[src/rtl/window_apply_sequencer.sv]
`default_nettype none
// ============================================================================
//  Module   : window_apply_sequencer
//  Brief    : Applies the analysis window to one frame ahead of the FFT.
//             Each index is read, multiplied, then written to the FFT input RAM.
//  Revision : 1.0  initial release
// ============================================================================
module window_apply_sequencer #(
  parameter int N_POINTS   = 1024,
  parameter int ADDR_WIDTH = 10
) (
  input  logic                  clk,
  input  logic                  reset,
  input  logic                  start,
  output logic                  busy,
  output logic                  frame_done,
  output logic                  smp_rd_en,
  output logic [ADDR_WIDTH-1:0] smp_addr,
  input  logic [15:0]           smp_data,
  output logic                  win_rd_en,
  output logic [ADDR_WIDTH-1:0] win_addr,
  input  logic [15:0]           win_data,
  output logic                  mul_enable,
  output logic [15:0]           mul_a,
  output logic [15:0]           mul_b,
  input  logic [15:0]           mul_product,
  input  logic                  mul_done,
  output logic                  out_we,
  output logic [ADDR_WIDTH-1:0] out_addr,
  output logic [15:0]           out_data
);

  localparam logic [ADDR_WIDTH-1:0] c_LAST_IDX = ADDR_WIDTH'(N_POINTS - 1);

  typedef enum logic [2:0] {
    S_IDLE  = 3'd0,
    S_FETCH = 3'd1,
    S_LOAD  = 3'd2,
    S_MUL   = 3'd3,
    S_WAIT  = 3'd4,
    S_WRITE = 3'd5,
    S_DONE  = 3'd6
  } state_t;

  state_t                r_state;
  state_t                w_state_next;
  logic [ADDR_WIDTH-1:0] r_idx;
  logic [ADDR_WIDTH-1:0] w_idx_next;
  logic                  w_busy_next;
  logic                  w_rd_en_next;
  logic                  w_mul_enable_next;
  logic                  w_out_we_next;
  logic                  w_frame_done_next;
  logic                  w_load_operands;
  logic                  w_capture_product;

  always_comb begin
    w_state_next = r_state;
    w_idx_next   = r_idx;
    case (r_state)
      S_IDLE: begin
        if (start) begin
          w_state_next = S_FETCH;
          w_idx_next   = '0;
        end
      end
      S_FETCH: w_state_next = S_LOAD;
      S_LOAD:  w_state_next = S_MUL;
      S_MUL:   w_state_next = S_WAIT;
      S_WAIT: begin
        if (mul_done) w_state_next = S_WRITE;
      end
      S_WRITE: begin
        if (r_idx == c_LAST_IDX) begin
          w_state_next = S_DONE;
        end else begin
          w_state_next = S_FETCH;
          w_idx_next   = r_idx + 1'b1;
        end
      end
      S_DONE:  w_state_next = S_IDLE;
      default: w_state_next = S_IDLE;
    endcase

    // Strobes are derived from the next state so they register in step with it.
    w_busy_next       = (w_state_next != S_IDLE) && (w_state_next != S_DONE);
    w_rd_en_next      = (w_state_next == S_FETCH);
    w_mul_enable_next = (w_state_next == S_MUL);
    w_out_we_next     = (w_state_next == S_WRITE);
    w_frame_done_next = (w_state_next == S_DONE);
    w_load_operands   = (r_state == S_LOAD);
    w_capture_product = (r_state == S_WAIT) && mul_done;
  end

  always_ff @(posedge clk) begin
    if (reset) begin
      r_state    <= S_IDLE;
      r_idx      <= '0;
      busy       <= 1'b0;
      frame_done <= 1'b0;
      smp_rd_en  <= 1'b0;
      win_rd_en  <= 1'b0;
      smp_addr   <= '0;
      win_addr   <= '0;
      mul_enable <= 1'b0;
      mul_a      <= '0;
      mul_b      <= '0;
      out_we     <= 1'b0;
      out_addr   <= '0;
      out_data   <= '0;
    end else begin
      r_state    <= w_state_next;
      r_idx      <= w_idx_next;
      busy       <= w_busy_next;
      frame_done <= w_frame_done_next;
      smp_rd_en  <= w_rd_en_next;
      win_rd_en  <= w_rd_en_next;
      mul_enable <= w_mul_enable_next;
      out_we     <= w_out_we_next;
      if (w_rd_en_next) begin
        smp_addr <= w_idx_next;
        win_addr <= w_idx_next;
      end
      // Operands stay put until the next LOAD; the multiplier re-reads them.
      if (w_load_operands) begin
        mul_a <= smp_data;
        mul_b <= win_data;
      end
      if (w_capture_product) out_data <= mul_product;
      if (w_out_we_next)     out_addr <= w_idx_next;
    end
  end

endmodule
`default_nettype wire

[config.mk]
export PLATFORM = asap7
export DESIGN_NAME = window_apply_sequencer
export DESIGN_NICKNAME = d
export VERILOG_FILES = /design/src/rtl/window_apply_sequencer.sv
export SDC_FILE = /design/constraint.sdc
export NUM_CORES = 1
export LEC_CHECK = 0
export BUFFER_PORTS_ARGS = -buffer_cell BUFx2_ASAP7_75t_R
export CAP_MARGIN = 20
export CORE_UTILIZATION = 52
export CORNER = TC
export CTS_CLUSTER_DIAMETER = 25
export CTS_CLUSTER_SIZE = 30
export DETAILED_ROUTE_END_ITERATION = 10
export PLACE_DENSITY = 0.86
export SLEW_MARGIN = 20
export SYNTH_ARGS = -nofsm -noshare
export SYNTH_HDL_FRONTEND = slang
export SYNTH_SLANG_ARGS = --single-unit
[constraint.sdc]
# times in ps, capacitances in fF
create_clock -name clk -period 330 [get_ports clk]
set_clock_uncertainty 5 [all_clocks]
set_input_delay 49.5 -clock clk [delete_from_list [all_inputs] [get_ports clk]]
set_output_delay 49.5 -clock clk [all_outputs]
set_load 2 [all_outputs]
[asap7_excerpts/config.mk]
# From asap7/config.mk (excerpt)
# The design's config.mk overrides what is set with ?=.
export DONT_USE_CELLS          = *x1p*_ASAP7* *xp*_ASAP7*
export DONT_USE_CELLS          += SDF* ICG*
export IO_PLACER_H             ?= M4
export IO_PLACER_V             ?= M5
export PLACE_DENSITY ?= 0.60
export MIN_ROUTING_LAYER       ?= M2
export MIN_CLK_ROUTING_LAYER   ?= M4
export MAX_ROUTING_LAYER       ?= M7
[asap7_excerpts/tech.lef]
# From asap7/lef/asap7_tech_1x_201209.lef (excerpt)
LAYER M2
  TYPE ROUTING ;
  DIRECTION HORIZONTAL ;
  WIDTH 0.018 ;
  PITCH 0.045 0.036 ;
END M2
LAYER M3
  TYPE ROUTING ;
  DIRECTION VERTICAL ;
  PITCH 0.036 ;
  WIDTH 0.018 ;
END M3
LAYER M4
  TYPE ROUTING ;
  DIRECTION HORIZONTAL ;
  PITCH 0.048 ;
  WIDTH 0.024 ;
END M4
LAYER M5
  TYPE ROUTING ;
  DIRECTION VERTICAL ;
  PITCH 0.048 ;
  WIDTH 0.024 ;
END M5
LAYER M6
  TYPE ROUTING ;
  DIRECTION HORIZONTAL ;
  PITCH 0.064 ;
  WIDTH 0.032 ;
END M6
LAYER M7
  TYPE ROUTING ;
  DIRECTION VERTICAL ;
  PITCH 0.064 ;
  WIDTH 0.032 ;
  TYPE ROUTING ;
  DIRECTION VERTICAL ;
END M7
# From asap7/lef/asap7sc7p5t_28_R_1x_220121a.lef (excerpt)
SITE asap7sc7p5t
  CLASS CORE ;
  SIZE 0.054 BY 0.270 ;
END asap7sc7p5t
[asap7_excerpts/setRC.tcl]
# From asap7/setRC.tcl (excerpt)
# Resistance in kohm and capacitance in fF, per um of wire. Final timing uses extracted values instead.
set_layer_rc -layer M2 -resistance 4.62311E-02 -capacitance 1.84542E-01
set_layer_rc -layer M3 -resistance 3.63251E-02 -capacitance 1.53955E-01
set_layer_rc -layer M4 -resistance 2.03083E-02 -capacitance 1.89434E-01
set_layer_rc -layer M5 -resistance 1.93005E-02 -capacitance 1.71593E-01
set_layer_rc -layer M6 -resistance 1.18619E-02 -capacitance 1.76146E-01
set_layer_rc -layer M7 -resistance 1.25311E-02 -capacitance 1.47030E-01
set_wire_rc -signal -resistance 3.23151E-02 -capacitance 1.73323E-01
set_wire_rc -clock -resistance 5.13971E-02 -capacitance 1.44549E-01
[asap7_excerpts/cells.lib]
/* Excerpt of the cell library that the flow read, with its values unchanged. It holds, for a
   selection of cell families, the type with the most instances after synthesis of the first run.
   Some cells of the worst setup path after synthesis of the first run are included. Delay tables
   are given for some arcs of that path, cut to the rows and columns near its slews and loads.
   Further tables are examples, with their first few index points only. Units and nominal
   conditions, the same in each file, are given once. Everything else is left out. */
/* asap7/lib/NLDM/asap7sc7p5t_AO_RVT_TT_nldm_211120.lib.gz */
library (asap7sc7p5t_AO_RVT_TT_nldm_211120) {
  delay_model : table_lookup;
  capacitive_load_unit (1,ff);
  leakage_power_unit : "1pW";
  time_unit : "1ps";
  voltage_unit : "1V";
  nom_temperature : 25;
  nom_voltage : 0.7;
  operating_conditions (PVT_0P7V_25C) {
    process : 1;
    temperature : 25;
    voltage : 0.7;
  }
  lu_table_template (delay_template_7x7_x1) {
    variable_1 : input_net_transition;
    variable_2 : total_output_net_capacitance;
  }
  cell (AOI211x1_ASAP7_75t_R) {
    area : 0.17496;
    pin (Y) {
      direction : output;
      function : "(!A1 * !B * !C) + (!A2 * !B * !C)";
      max_capacitance : 46.08;
      timing () {
        related_pin : "A1";
        timing_sense : negative_unate;
        timing_type : combinational;
        cell_fall (delay_template_7x7_x1) {
          index_1 ("20, 40");
          index_2 ("0.72, 1.44, 2.88");
          values ( \
            "17.8272, 22.1262, 30.5335", \
            "21.9207, 26.6168, 35.3856" \
          );
        }
      }
    }
    pin (A1) {
      direction : input;
      capacitance : 0.821352;
      rise_capacitance : 0.813361;
      fall_capacitance : 0.821352;
    }
    pin (A2) {
      direction : input;
      capacitance : 0.905058;
      rise_capacitance : 0.889274;
      fall_capacitance : 0.905058;
    }
    pin (B) {
      direction : input;
      capacitance : 0.880672;
      rise_capacitance : 0.866963;
      fall_capacitance : 0.880672;
    }
    pin (C) {
      direction : input;
      capacitance : 0.96419;
      rise_capacitance : 0.96419;
      fall_capacitance : 0.96351;
    }
  }
}
/* asap7/lib/NLDM/asap7sc7p5t_INVBUF_RVT_TT_nldm_220122.lib.gz */
library (asap7sc7p5t_INVBUF_RVT_TT_nldm_211120) {
  lu_table_template (delay_template_7x7_x1) {
    variable_1 : input_net_transition;
    variable_2 : total_output_net_capacitance;
  }
  cell (BUFx6f_ASAP7_75t_R) {
    area : 0.1458;
    pin (Y) {
      direction : output;
      function : "A";
      max_capacitance : 184.32;
      timing () {
        related_pin : "A";
        timing_sense : positive_unate;
        timing_type : combinational;
        cell_fall (delay_template_7x7_x1) {
          index_1 ("10, 20, 40");
          index_2 ("5.76, 11.52");
          values ( \
            "19.9362, 23.7036", \
            "23.4789, 27.2467", \
            "29.6023, 33.501" \
          );
        }
      }
    }
    pin (A) {
      direction : input;
      capacitance : 1.20287;
      rise_capacitance : 1.20169;
      fall_capacitance : 1.20287;
    }
  }
  cell (INVx1_ASAP7_75t_R) {
    area : 0.04374;
    leakage_power () {
      value : 51.1588;
    }
    pin (Y) {
      direction : output;
      function : "!A";
      max_capacitance : 46.08;
    }
    pin (A) {
      direction : input;
      capacitance : 0.619928;
      rise_capacitance : 0.619928;
      fall_capacitance : 0.619647;
    }
  }
}
/* asap7/lib/NLDM/asap7sc7p5t_OA_RVT_TT_nldm_211120.lib.gz */
library (asap7sc7p5t_OA_RVT_TT_nldm_211120) {
  power_lut_template (power_template_7x7_x1) {
    variable_1 : input_transition_time;
    variable_2 : total_output_net_capacitance;
  }
  cell (OA211x2_ASAP7_75t_R) {
    area : 0.11664;
    leakage_power () {
      value : 158.446;
    }
    pin (Y) {
      direction : output;
      function : "(A1 * B * C) + (A2 * B * C)";
      max_capacitance : 92.16;
      internal_power () {
        related_pin : "C";
        when : "(!A1 * A2 * B)";
        rise_power (power_template_7x7_x1) {
          index_1 ("5, 10, 20");
          index_2 ("1.44, 2.88, 5.76");
          values ( \
            "0.182451, 0.188444, 0.196101", \
            "0.18054, 0.186668, 0.194851", \
            "0.179179, 0.184837, 0.192528" \
          );
        }
      }
    }
    pin (A1) {
      direction : input;
      capacitance : 0.488092;
      rise_capacitance : 0.483123;
      fall_capacitance : 0.488092;
    }
    pin (A2) {
      direction : input;
      capacitance : 0.516908;
      rise_capacitance : 0.516651;
      fall_capacitance : 0.516908;
    }
    pin (B) {
      direction : input;
      capacitance : 0.393812;
      rise_capacitance : 0.393812;
      fall_capacitance : 0.387549;
    }
    pin (C) {
      direction : input;
      capacitance : 0.404454;
      rise_capacitance : 0.404454;
      fall_capacitance : 0.395856;
    }
  }
}
/* asap7/lib/NLDM/asap7sc7p5t_SEQ_RVT_TT_nldm_220123.lib */
library (asap7sc7p5t_SEQ_RVT_TT_nldm_220123) {
  lu_table_template (delay_template_7x7) {
    variable_1 : input_net_transition;
    variable_2 : total_output_net_capacitance;
  }
  power_lut_template (passive_power_template_7x1) {
    variable_1 : input_transition_time;
  }
  cell (DFFHQNx1_ASAP7_75t_R) {
    area : 0.2916;
    leakage_power () {
      value : 229.737;
    }
    pin (QN) {
      direction : output;
      function : "IQN";
      max_capacitance : 46.08;
      timing () {
        related_pin : "CLK";
        timing_sense : non_unate;
        timing_type : rising_edge;
        cell_fall (delay_template_7x7) {
          index_1 ("5, 10");
          index_2 ("0.72, 1.44, 2.88");
          values ( \
            "45.3965, 50.6291, 58.9449", \
            "47.1353, 52.3665, 60.6831" \
          );
        }
      }
    }
    pin (CLK) {
      direction : input;
      capacitance : 0.474736;
      rise_capacitance : 0.474467;
      fall_capacitance : 0.474736;
      internal_power () {
        when : "(!D * !QN)";
        fall_power (passive_power_template_7x1) {
          index_1 ("5, 10, 20");
          values ( \
            "0.573837, 0.570405, 0.564506" \
          );
        }
      }
    }
    pin (D) {
      direction : input;
      capacitance : 0.558822;
      rise_capacitance : 0.558822;
      fall_capacitance : 0.555706;
    }
    ff (IQN,IQNN) {
      clocked_on : "CLK";
      next_state : "!D";
    }
  }
}
/* asap7/lib/NLDM/asap7sc7p5t_SIMPLE_RVT_TT_nldm_211120.lib.gz */
library (asap7sc7p5t_SIMPLE_RVT_TT_nldm_211120) {
  lu_table_template (delay_template_7x7_x1) {
    variable_1 : input_net_transition;
    variable_2 : total_output_net_capacitance;
  }
  cell (NAND2x1_ASAP7_75t_R) {
    area : 0.08748;
    leakage_power () {
      value : 91.2355;
    }
    pin (Y) {
      direction : output;
      function : "(!A) + (!B)";
      max_capacitance : 46.08;
      timing () {
        related_pin : "B";
        timing_sense : negative_unate;
        timing_type : combinational;
        cell_rise (delay_template_7x7_x1) {
          index_1 ("20, 40, 80");
          index_2 ("1.44, 2.88, 5.76");
          values ( \
            "16.7799, 22.6515, 34.1504", \
            "22.5123, 29.8862, 41.8162", \
            "30.6965, 40.686, 55.8825" \
          );
        }
      }
    }
    pin (A) {
      direction : input;
      capacitance : 0.990183;
      rise_capacitance : 0.990183;
      fall_capacitance : 0.953971;
    }
    pin (B) {
      direction : input;
      capacitance : 0.990331;
      rise_capacitance : 0.988843;
      fall_capacitance : 0.990331;
    }
  }
  cell (OR4x1_ASAP7_75t_R) {
    area : 0.10206;
    pin (Y) {
      direction : output;
      function : "(A) + (B) + (C) + (D)";
      max_capacitance : 46.08;
      timing () {
        related_pin : "A";
        timing_sense : positive_unate;
        timing_type : combinational;
        cell_fall (delay_template_7x7_x1) {
          index_1 ("5, 10, 20");
          index_2 ("2.88, 5.76");
          values ( \
            "42.4204, 53.4668", \
            "43.2247, 54.2586", \
            "45.5377, 56.5837" \
          );
        }
      }
    }
    pin (A) {
      direction : input;
      capacitance : 0.596175;
      rise_capacitance : 0.596175;
      fall_capacitance : 0.592498;
    }
    pin (B) {
      direction : input;
      capacitance : 0.551855;
      rise_capacitance : 0.541074;
      fall_capacitance : 0.551855;
    }
    pin (C) {
      direction : input;
      capacitance : 0.547777;
      rise_capacitance : 0.537029;
      fall_capacitance : 0.547777;
    }
    pin (D) {
      direction : input;
      capacitance : 0.567232;
      rise_capacitance : 0.554792;
      fall_capacitance : 0.567232;
    }
  }
  cell (OR5x1_ASAP7_75t_R) {
    area : 0.11664;
    pin (Y) {
      direction : output;
      function : "(A) + (B) + (C) + (D) + (E)";
      max_capacitance : 46.08;
      timing () {
        related_pin : "E";
        timing_sense : positive_unate;
        timing_type : combinational;
        cell_fall (delay_template_7x7_x1) {
          index_1 ("10, 20, 40");
          index_2 ("0.72, 1.44, 2.88");
          values ( \
            "46.5301, 51.051, 58.3369", \
            "48.4148, 52.9409, 60.2208", \
            "51.6454, 56.1852, 63.4548" \
          );
        }
      }
    }
    pin (A) {
      direction : input;
      capacitance : 0.516661;
      rise_capacitance : 0.516661;
      fall_capacitance : 0.515297;
    }
    pin (B) {
      direction : input;
      capacitance : 0.469667;
      rise_capacitance : 0.458156;
      fall_capacitance : 0.469667;
    }
    pin (C) {
      direction : input;
      capacitance : 0.468006;
      rise_capacitance : 0.456165;
      fall_capacitance : 0.468006;
    }
    pin (D) {
      direction : input;
      capacitance : 0.468636;
      rise_capacitance : 0.457041;
      fall_capacitance : 0.468636;
    }
    pin (E) {
      direction : input;
      capacitance : 0.505944;
      rise_capacitance : 0.493509;
      fall_capacitance : 0.505944;
    }
  }
}
# The excerpt's cells in the synthesized netlist of the first run
[synth_cell_usage]
columns = ["cell_type", "count", "total_area_um2"]
rows = [
  ["DFFHQNx1", 86, 25.078],
  ["INVx1", 86, 3.762],
  ["OA211x2", 53, 6.182],
  ["NAND2x1", 39, 3.412],
  ["OR4x1", 6, 0.612],
  ["OR5x1", 4, 0.467],
  ["BUFx6f", 2, 0.292],
  ["AOI211x1", 1, 0.175],
  ["types not in the excerpt (17)", 157, 14.332],
  ["total", 434, 54.310],
]

# Slew, load and delay along the worst setup path after synthesis of the first run
# Ideal clock, no wire load.
[synth_path_start]
path_type = "reg2reg"
launch_clk_at_ps = 0.0
[synth_path_arcs]
columns = ["cell_type", "arc", "edges", "input_transition_ps", "output_load_fF", "arc_delay_ps", "t_out_ps"]
rows = [
  ["DFFHQNx1", "CLK->QN", "rise->fall", 0.0, 1.20, 47.2, 47.2],
  ["BUFx6f", "A->Y", "fall->fall", 22.9, 6.86, 25.1, 72.3],
  ["OR4x1", "A->Y", "fall->fall", 12.7, 3.74, 47.2, 119.4],
  ["OR5x1", "E->Y", "fall->fall", 34.4, 1.20, 53.8, 173.2],
  ["BUFx6f", "A->Y", "fall->fall", 20.0, 6.31, 23.8, 197.0],
  ["OR5x1", "D->Y", "fall->fall", 12.0, 1.53, 51.2, 248.3],
  ["NAND2x1", "B->Y", "fall->rise", 22.4, 1.78, 18.9, 267.2],
  ["AOI211x1", "A1->Y", "rise->fall", 25.7, 0.56, 18.0, 285.1],
]
[synth_capture]
arrival_ps = 285.1
required_ps = 316.4
slack_ps = 31.3

==> out/qor.yml, run 1 <==
outcome:
  outcome: "complete, no violations"
synthesis:
  yosysWarnings: 1
  synth-seq-cells: 86
  yosys-top-cells-area: "DFFHQNx1 46%, OA211x2 11%, INVx1 6.9%, NAND2x1 6.3%, BUFx2 5.2%"
  seq_area_frac_synth: 0.462
  ys_types: 25
  syn_inst: 434
  synth_common_cells: "86 x DFFHQNx1, 86 x INVx1, 53 x OA211x2, 39 x BUFx2, 39 x NAND2x1"
  netlist_area_um2: 54.3
  synth_nets: 486
  yosys.area.top_type: "DFFHQNx1"
  synthFlopType: "DFFHQNx1"
  avgSynthCellArea_um2: 0.125
  synth_top_area_frac: 0.462
  ys_async_sr_fraction: 0
route:
  routed_via_density: 6.44
  totalWireLength_um: 1170
  antenna_left: 0
  drtIter0Drc: 133
  wire_per_inst_um: 1.76
  drt_drc_violations_left: 0
  num_vias: 4275
  firstDrtPassIters: 4
setup_path:
  end_kind: "register"
  rr_startpoint: "r_idx[3]"
  path_class: "reg -> reg"
  crit_chain: "OR4x1 > OR5x1 > OR5x1 > NAND2x1 > AOI211x1"
  path_common_cell: "OR5x1"
  cpPeakStageDelay_ps: 79
  path_max_fanout: 9
  arrival_ps: 362
  cp-startpoint: "r_idx[3]"
  critPathLaunchType: "register"
  crit_required_ps: 388
  cp_slowest_cell: "OR5x1"
sta:
  worst_pin_slew_ps: 125
  min_period_over_period: 0.922
  timing.final.hold_violations: 0
  setup_slack_ps: 25.6
  slew_violations: 0
  rsz0062_at_grt: "false"
  setup_viol: 0
  fmax_mhz: 3290
  tns_ps: 0
  min_period_ps: 304
  worst_slew_margin_rel: 0.611
clock_network:
  clk_pin_slew_ps: 41
  clkLatencyLatePin_ps: 67
  post-cts-setup-buffers: 0
  cts_made_buffers: 9
  cts_tree: "done"
  cts_sinks: 86
  clockBufferDepth: 2
  clk_root_buffer_cell: "BUFx2"
  ctsHtreeMaxLevel: 3
min_path:
  min_from: "smp_data[13]"
  worstHoldPathType: "in -> reg"
cells_and_area:
  final_nets: 637
  antenna_cells: 0
  postLayoutCellArea_um2: 68.8
  fill_cells: 486
  drive_gt1_frac: 0.500
  areaGrowthSynthToFinish_pct: 26.7
  utilization: 0.678
placement:
  place_congestion: 0.533
  hpwl_um: 842
  pre_cts_ws_ps: 35.5
  io_buffers: 135
  placed_area_um2: 64.6
global_route:
  gr-total-overflow: 0
  grt_max_degree: 67
  grt_pass1_wl_um: 1790
  grt_use_total: 0.0916
  grt_pass1_vias: 3867
die:
  coreArea_um2: 101
  rows: 37
  die_y_um: 12.2
  die_w_um: 12.2
  ios: 136
  dieArea_um2: 149
  initial_utilization: 0.536
flow_run:
  drv_cap: 0
pwr:
  switching_share: 0.293
  vdd_ir_drop_max_uv: 4960
  powerDensity_mw_per_mm2: 12000
  total_power_mw: 0.824
  intPower_mw: 0.583
  seqPwrFrac: 0.481
  switchingPower_mw: 0.241
  comb_power_share: 0.275
  p_leak_nw: 67.7
  pwr-share-clk: 0.245
through the flow:
step	cells	hold WS, ps
floorplan	434	55.9
global placement	616	59.8
detailed placement	616	61.1
CTS	634	0.0254
global route	664	12.2
finish	664	19.2
worst paths after layout:
check	depth (start not counted)	end	slack [ps]
max reg2reg	5	win_addr[7]	26
min	3	mul_a[13]	19
min reg2reg	2	out_addr[8]	60
max	5	win_addr[7]	26
registers in the layout (all words and copies together), names as in the netlist:
| name | cells |
|---|---|
| mul_a | 16 |
| mul_b | 16 |
| out_data | 16 |
| out_addr | 10 |
| r_idx | 10 |
| win_addr | 10 |
| r_state | 3 |
| busy | 1 |
| frame_done | 1 |
| mul_enable | 1 |
| out_we | 1 |
| win_rd_en | 1 |
per-layer routing:
| metal | global-route usage | part of all wire | wire length [um] | vias to the layer above |
|---|---|---|---|---|
| M6 | 0 | 0 | 0 | 0 |
| M4 | 0.0339 | 0.11 | 131 | 75 |
| M3 | 0.169 | 0.45 | 527 | 300 |
| M5 | 0.0357 | 0.057 | 67 | 0 |
| M2 | 0.214 | 0.38 | 441 | 2207 |
| M7 | 0 | 0 | 0 | - |
| M1 | - | - | - | 1693 |
cell type report:
type	instances	area, um^2	area share
sequential	86	25.1	0.364
timing repair buffer	181	13.6	0.197
tap	74	2.16	0.0314
multi-input combinational	221	22.3	0.325
clock inverter	1	0.0729	0.00106
clock buffer	15	1.82	0.0265
inverter	86	3.76	0.0547
cell families (layout without fill, tap and decap cells):
family	after synthesis	count (layout)	share of synthesized area
buffers and inverters	127	283	0.127
and+or+nand+nor	116	116	0.191
AOI/OAI and AO/OA	102	102	0.211
DFF	86	86	0.462
xor gates and xnor gates	3	3	0.00886
worst max-delay path: cells and delay by family, from the launching register on:
family          cells  cell delay (ps)
simple gates        4              206
flops               1               70
compound gates      1               19
power groups by stage:
stage	Combinational (mW)	Clock [mW]	Sequential, mW
2_1_floorplan	0.167	0	0.404
3_3_place_gp	0.215	0	0.410
3_5_place_dp	0.218	0	0.411
4_1_cts	0.219	0.204	0.396
5_1_grt	0.238	0.213	0.398
6_report	0.226	0.201	0.396
timing repair:
| item | CTS | global route |
|---|---|---|
| hold buffers | 2 | 30 |
| hold endpoints to repair | 2 | 30 |
| gates resized for setup | 0 | 0 |
cell usage in the layout (no fill, tap or decap):
cell and instances:
AND2x2 7, AO32x1 3, OA21x2 14, AO21x1 13, OR3x1 14, AO22x1 1, OAI21x1 4, NAND2x1 39
AND3x1 5, BUFx2 180, DFFHQNx1 86, BUFx3 11, NOR2x1 19, AOI21x1 10, AOI211x1 1, INVx3 1
OR5x1 4, BUFx24 2, OA211x2 53, BUFx6f 3, XNOR2x2 2, XOR2x2 1, AOI22x1 2, AND4x1 2
INVx1 86, OR2x2 20, OR4x1 6, OA22x2 1
(Power assumes the default switching activity.)
==> inputs of run 2 (changes only) <==
Settings changed: CELL_PAD_IN_SITES_DETAIL_PLACEMENT set to 1, CELL_PAD_IN_SITES_GLOBAL_PLACEMENT set to 1, CORE_UTILIZATION 52 to 39, CTS_CLUSTER_SIZE 30 to 10, PLACE_DENSITY 0.86 to 0.81.
==> run 2 against run 1 <==
Cell count down 2.6%. Hold slack worse by 11 ps. Count of clock-buffer cells in the layout down 1. Sequential share of layout area up 1.1 points. Combinational power about the same. Non-clock buffer count down 29. Register-to-register slack about the same. Via count down 3.4%. Critical path depth unchanged. Sequential power about the same. Wire length up 7.8%. Flip-flop and latch count unchanged. Critical path type unchanged. Critical endpoint unchanged.
==> out/qor.yml, run 2 (synthesis results as in run 1) <==
global_route:
  grt_max_degree: 56
  grt_pass1_wl_um: 1970
  m4_usage: 0.0340
  grt_use_total: 0.0801
  gr-total-overflow: 0
  grt_pass1_vias: 4028
  grtUsagem3: 0.153
  grt_use_m2: 0.173
  busiest_layer: "M2"
route:
  routed_via_density: 6.38
  antenna_left: 0
  firstDrtPassIters: 3
  totalWireLength_um: 1260
  drt_drc_violations_left: 0
  wire_per_inst_um: 1.94
  drtIter0Drc: 71
  num_vias: 4129
placement:
  place_congestion: 0.552
  pre_cts_ws_ps: 30.8
  hpwl_um: 947
  io_buffers: 135
sta:
  rsz0062_at_grt: "false"
  tns_ps: 0
  slew_violations: 0
  min_period_ps: 306
  worst_hold_slack_ps: 8.46
  setup_slack_ps: 24.3
  fmax_mhz: 3270
  setup_viol: 0
  timing.final.hold_violations: 0
  worst_pin_slew_ps: 151
  worst_slew_margin_rel: 0.529
  min_period_over_period: 0.926
clock_network:
  cts_made_buffers: 9
  cts_sinks: 86
  clk_root_buffer_cell: "BUFx4"
  ctsHtreeMaxLevel: 3
  postCtsHoldBufs: 0
  clockBufferDepth: 2
  clkLatencyLatePin_ps: 65
  post-cts-setup-buffers: 0
  cts_resized: 0
  clk_pin_slew_ps: 26
  cts_tree: "done"
die:
  die_y_um: 13.8
  ios: 136
  die_w_um: 13.8
  initial_utilization: 0.397
  coreArea_um2: 137
  dieArea_um2: 190
  rows: 43
setup_path:
  end_kind: "register"
  critPathLaunchType: "register"
  path_max_fanout: 9
  rr_startpoint: "r_idx[3]"
  rrSetupSlack_ps: 24
  arrival_ps: 360
  cp-startpoint: "r_idx[3]"
  rr_endpoint: "win_addr[7]"
  cp_slowest_cell: "OR5x1"
  crit_chain: "OR4x1 > OR5x1 > OR5x1 > NAND2x1 > AOI211x1"
  crit_required_ps: 384
  cpPeakStageDelay_ps: 78
  path_class: "reg -> reg"
  rr_worst_depth: 5
  path_common_cell: "OR5x1"
outcome:
  outcome: "complete, no violations"
cells_and_area:
  drive_gt1_frac: 0.474
  antenna_cells: 0
  reg_top3: "mul_a: 16 flops, mul_b: 16 flops, out_data: 16 flops"
  layout_commonest_cell: "BUFx2"
  areaGrowthSynthToFinish_pct: 23.0
  most-common-layout-cells: "136 x BUFx2, 86 x INVx1, 86 x DFFHQNx1"
  fill_cells: 987
  final_nets: 608
min_path:
  holdPathEnd: "mul_b[0]"
  min_from: "win_data[0]"
  whs_path_depth: 2
  worstHoldPathType: "in -> reg"
flow_run:
  drv_cap: 0
pwr:
  vdd_ir_drop_max_uv: 3600
  total_power_mw: 0.806
  p_leak_nw: 65.5
  powerDensity_mw_per_mm2: 12100
-- run 2: changes by cell type in the layout (fill, tap and decap cells not counted) --
cell,previous run,this run
BUFx10,0,1
BUFx2,180,136
BUFx6f,3,2
INVx3,1,2
BUFx24,2,0
BUFx3,11,15
BUFx4f,0,3
BUFx4,0,9
-- run 2: per-layer routing --
layer | share of wire | routed length [um]
M2 | 0.40 | 502
M3 | 0.45 | 571
M4 | 0.087 | 109
M5 | 0.059 | 74
M6 | 0 | 0
M7 | 0 | 0
-- run 2: per-stage QoR --
step           utilization  cells  cell area, um^2
2_1_floorplan            -    434             54.3
3_3_place_gp         0.477    631             65.1
3_5_place_dp         0.477    631             65.1
4_1_cts              0.489    647             66.8
5_1_grt              0.489    647             66.8
6_report             0.489    647             66.8
-- run 2: layout make-up --
type                       count  area [um^2]  area share
sequential                    86         25.1       0.375
clock buffer                  14         1.55      0.0231
clock inverter                 2        0.146     0.00218
tap                           86         2.51      0.0375
timing repair buffer         152         11.4       0.171
inverter                      86         3.76      0.0563
multi-input combinational    221         22.3       0.334
-- run 2: report_power, final --
part / switching, mW / internal (mW)
registers: 0.0231 / 0.372
logic: 0.115 / 0.110
clock network: 0.103 / 0.0836
total: 0.241 / 0.565
-- run 2: worst max path at each step --
| stage | to | slack (ps) | cells past startpoint |
|---|---|---|---|
| detailed placement | win_addr[7] | 31 | 5 |
| global placement | win_addr[7] | 36 | 5 |
| finish | win_addr[7] | 24 | 5 |
| CTS | win_addr[7] | 25 | 5 |
| global route | win_addr[7] | 17 | 5 |
| floorplan | win_addr[7] | 31 | 7 |
-- run 2: worst max-delay path: cells and delay by family (launching register included) --
kind | cells | cell delay (ps)
AOI/OAI and AO/OA | 1 | 20
DFF | 1 | 67
and+or+nand+nor | 4 | 208
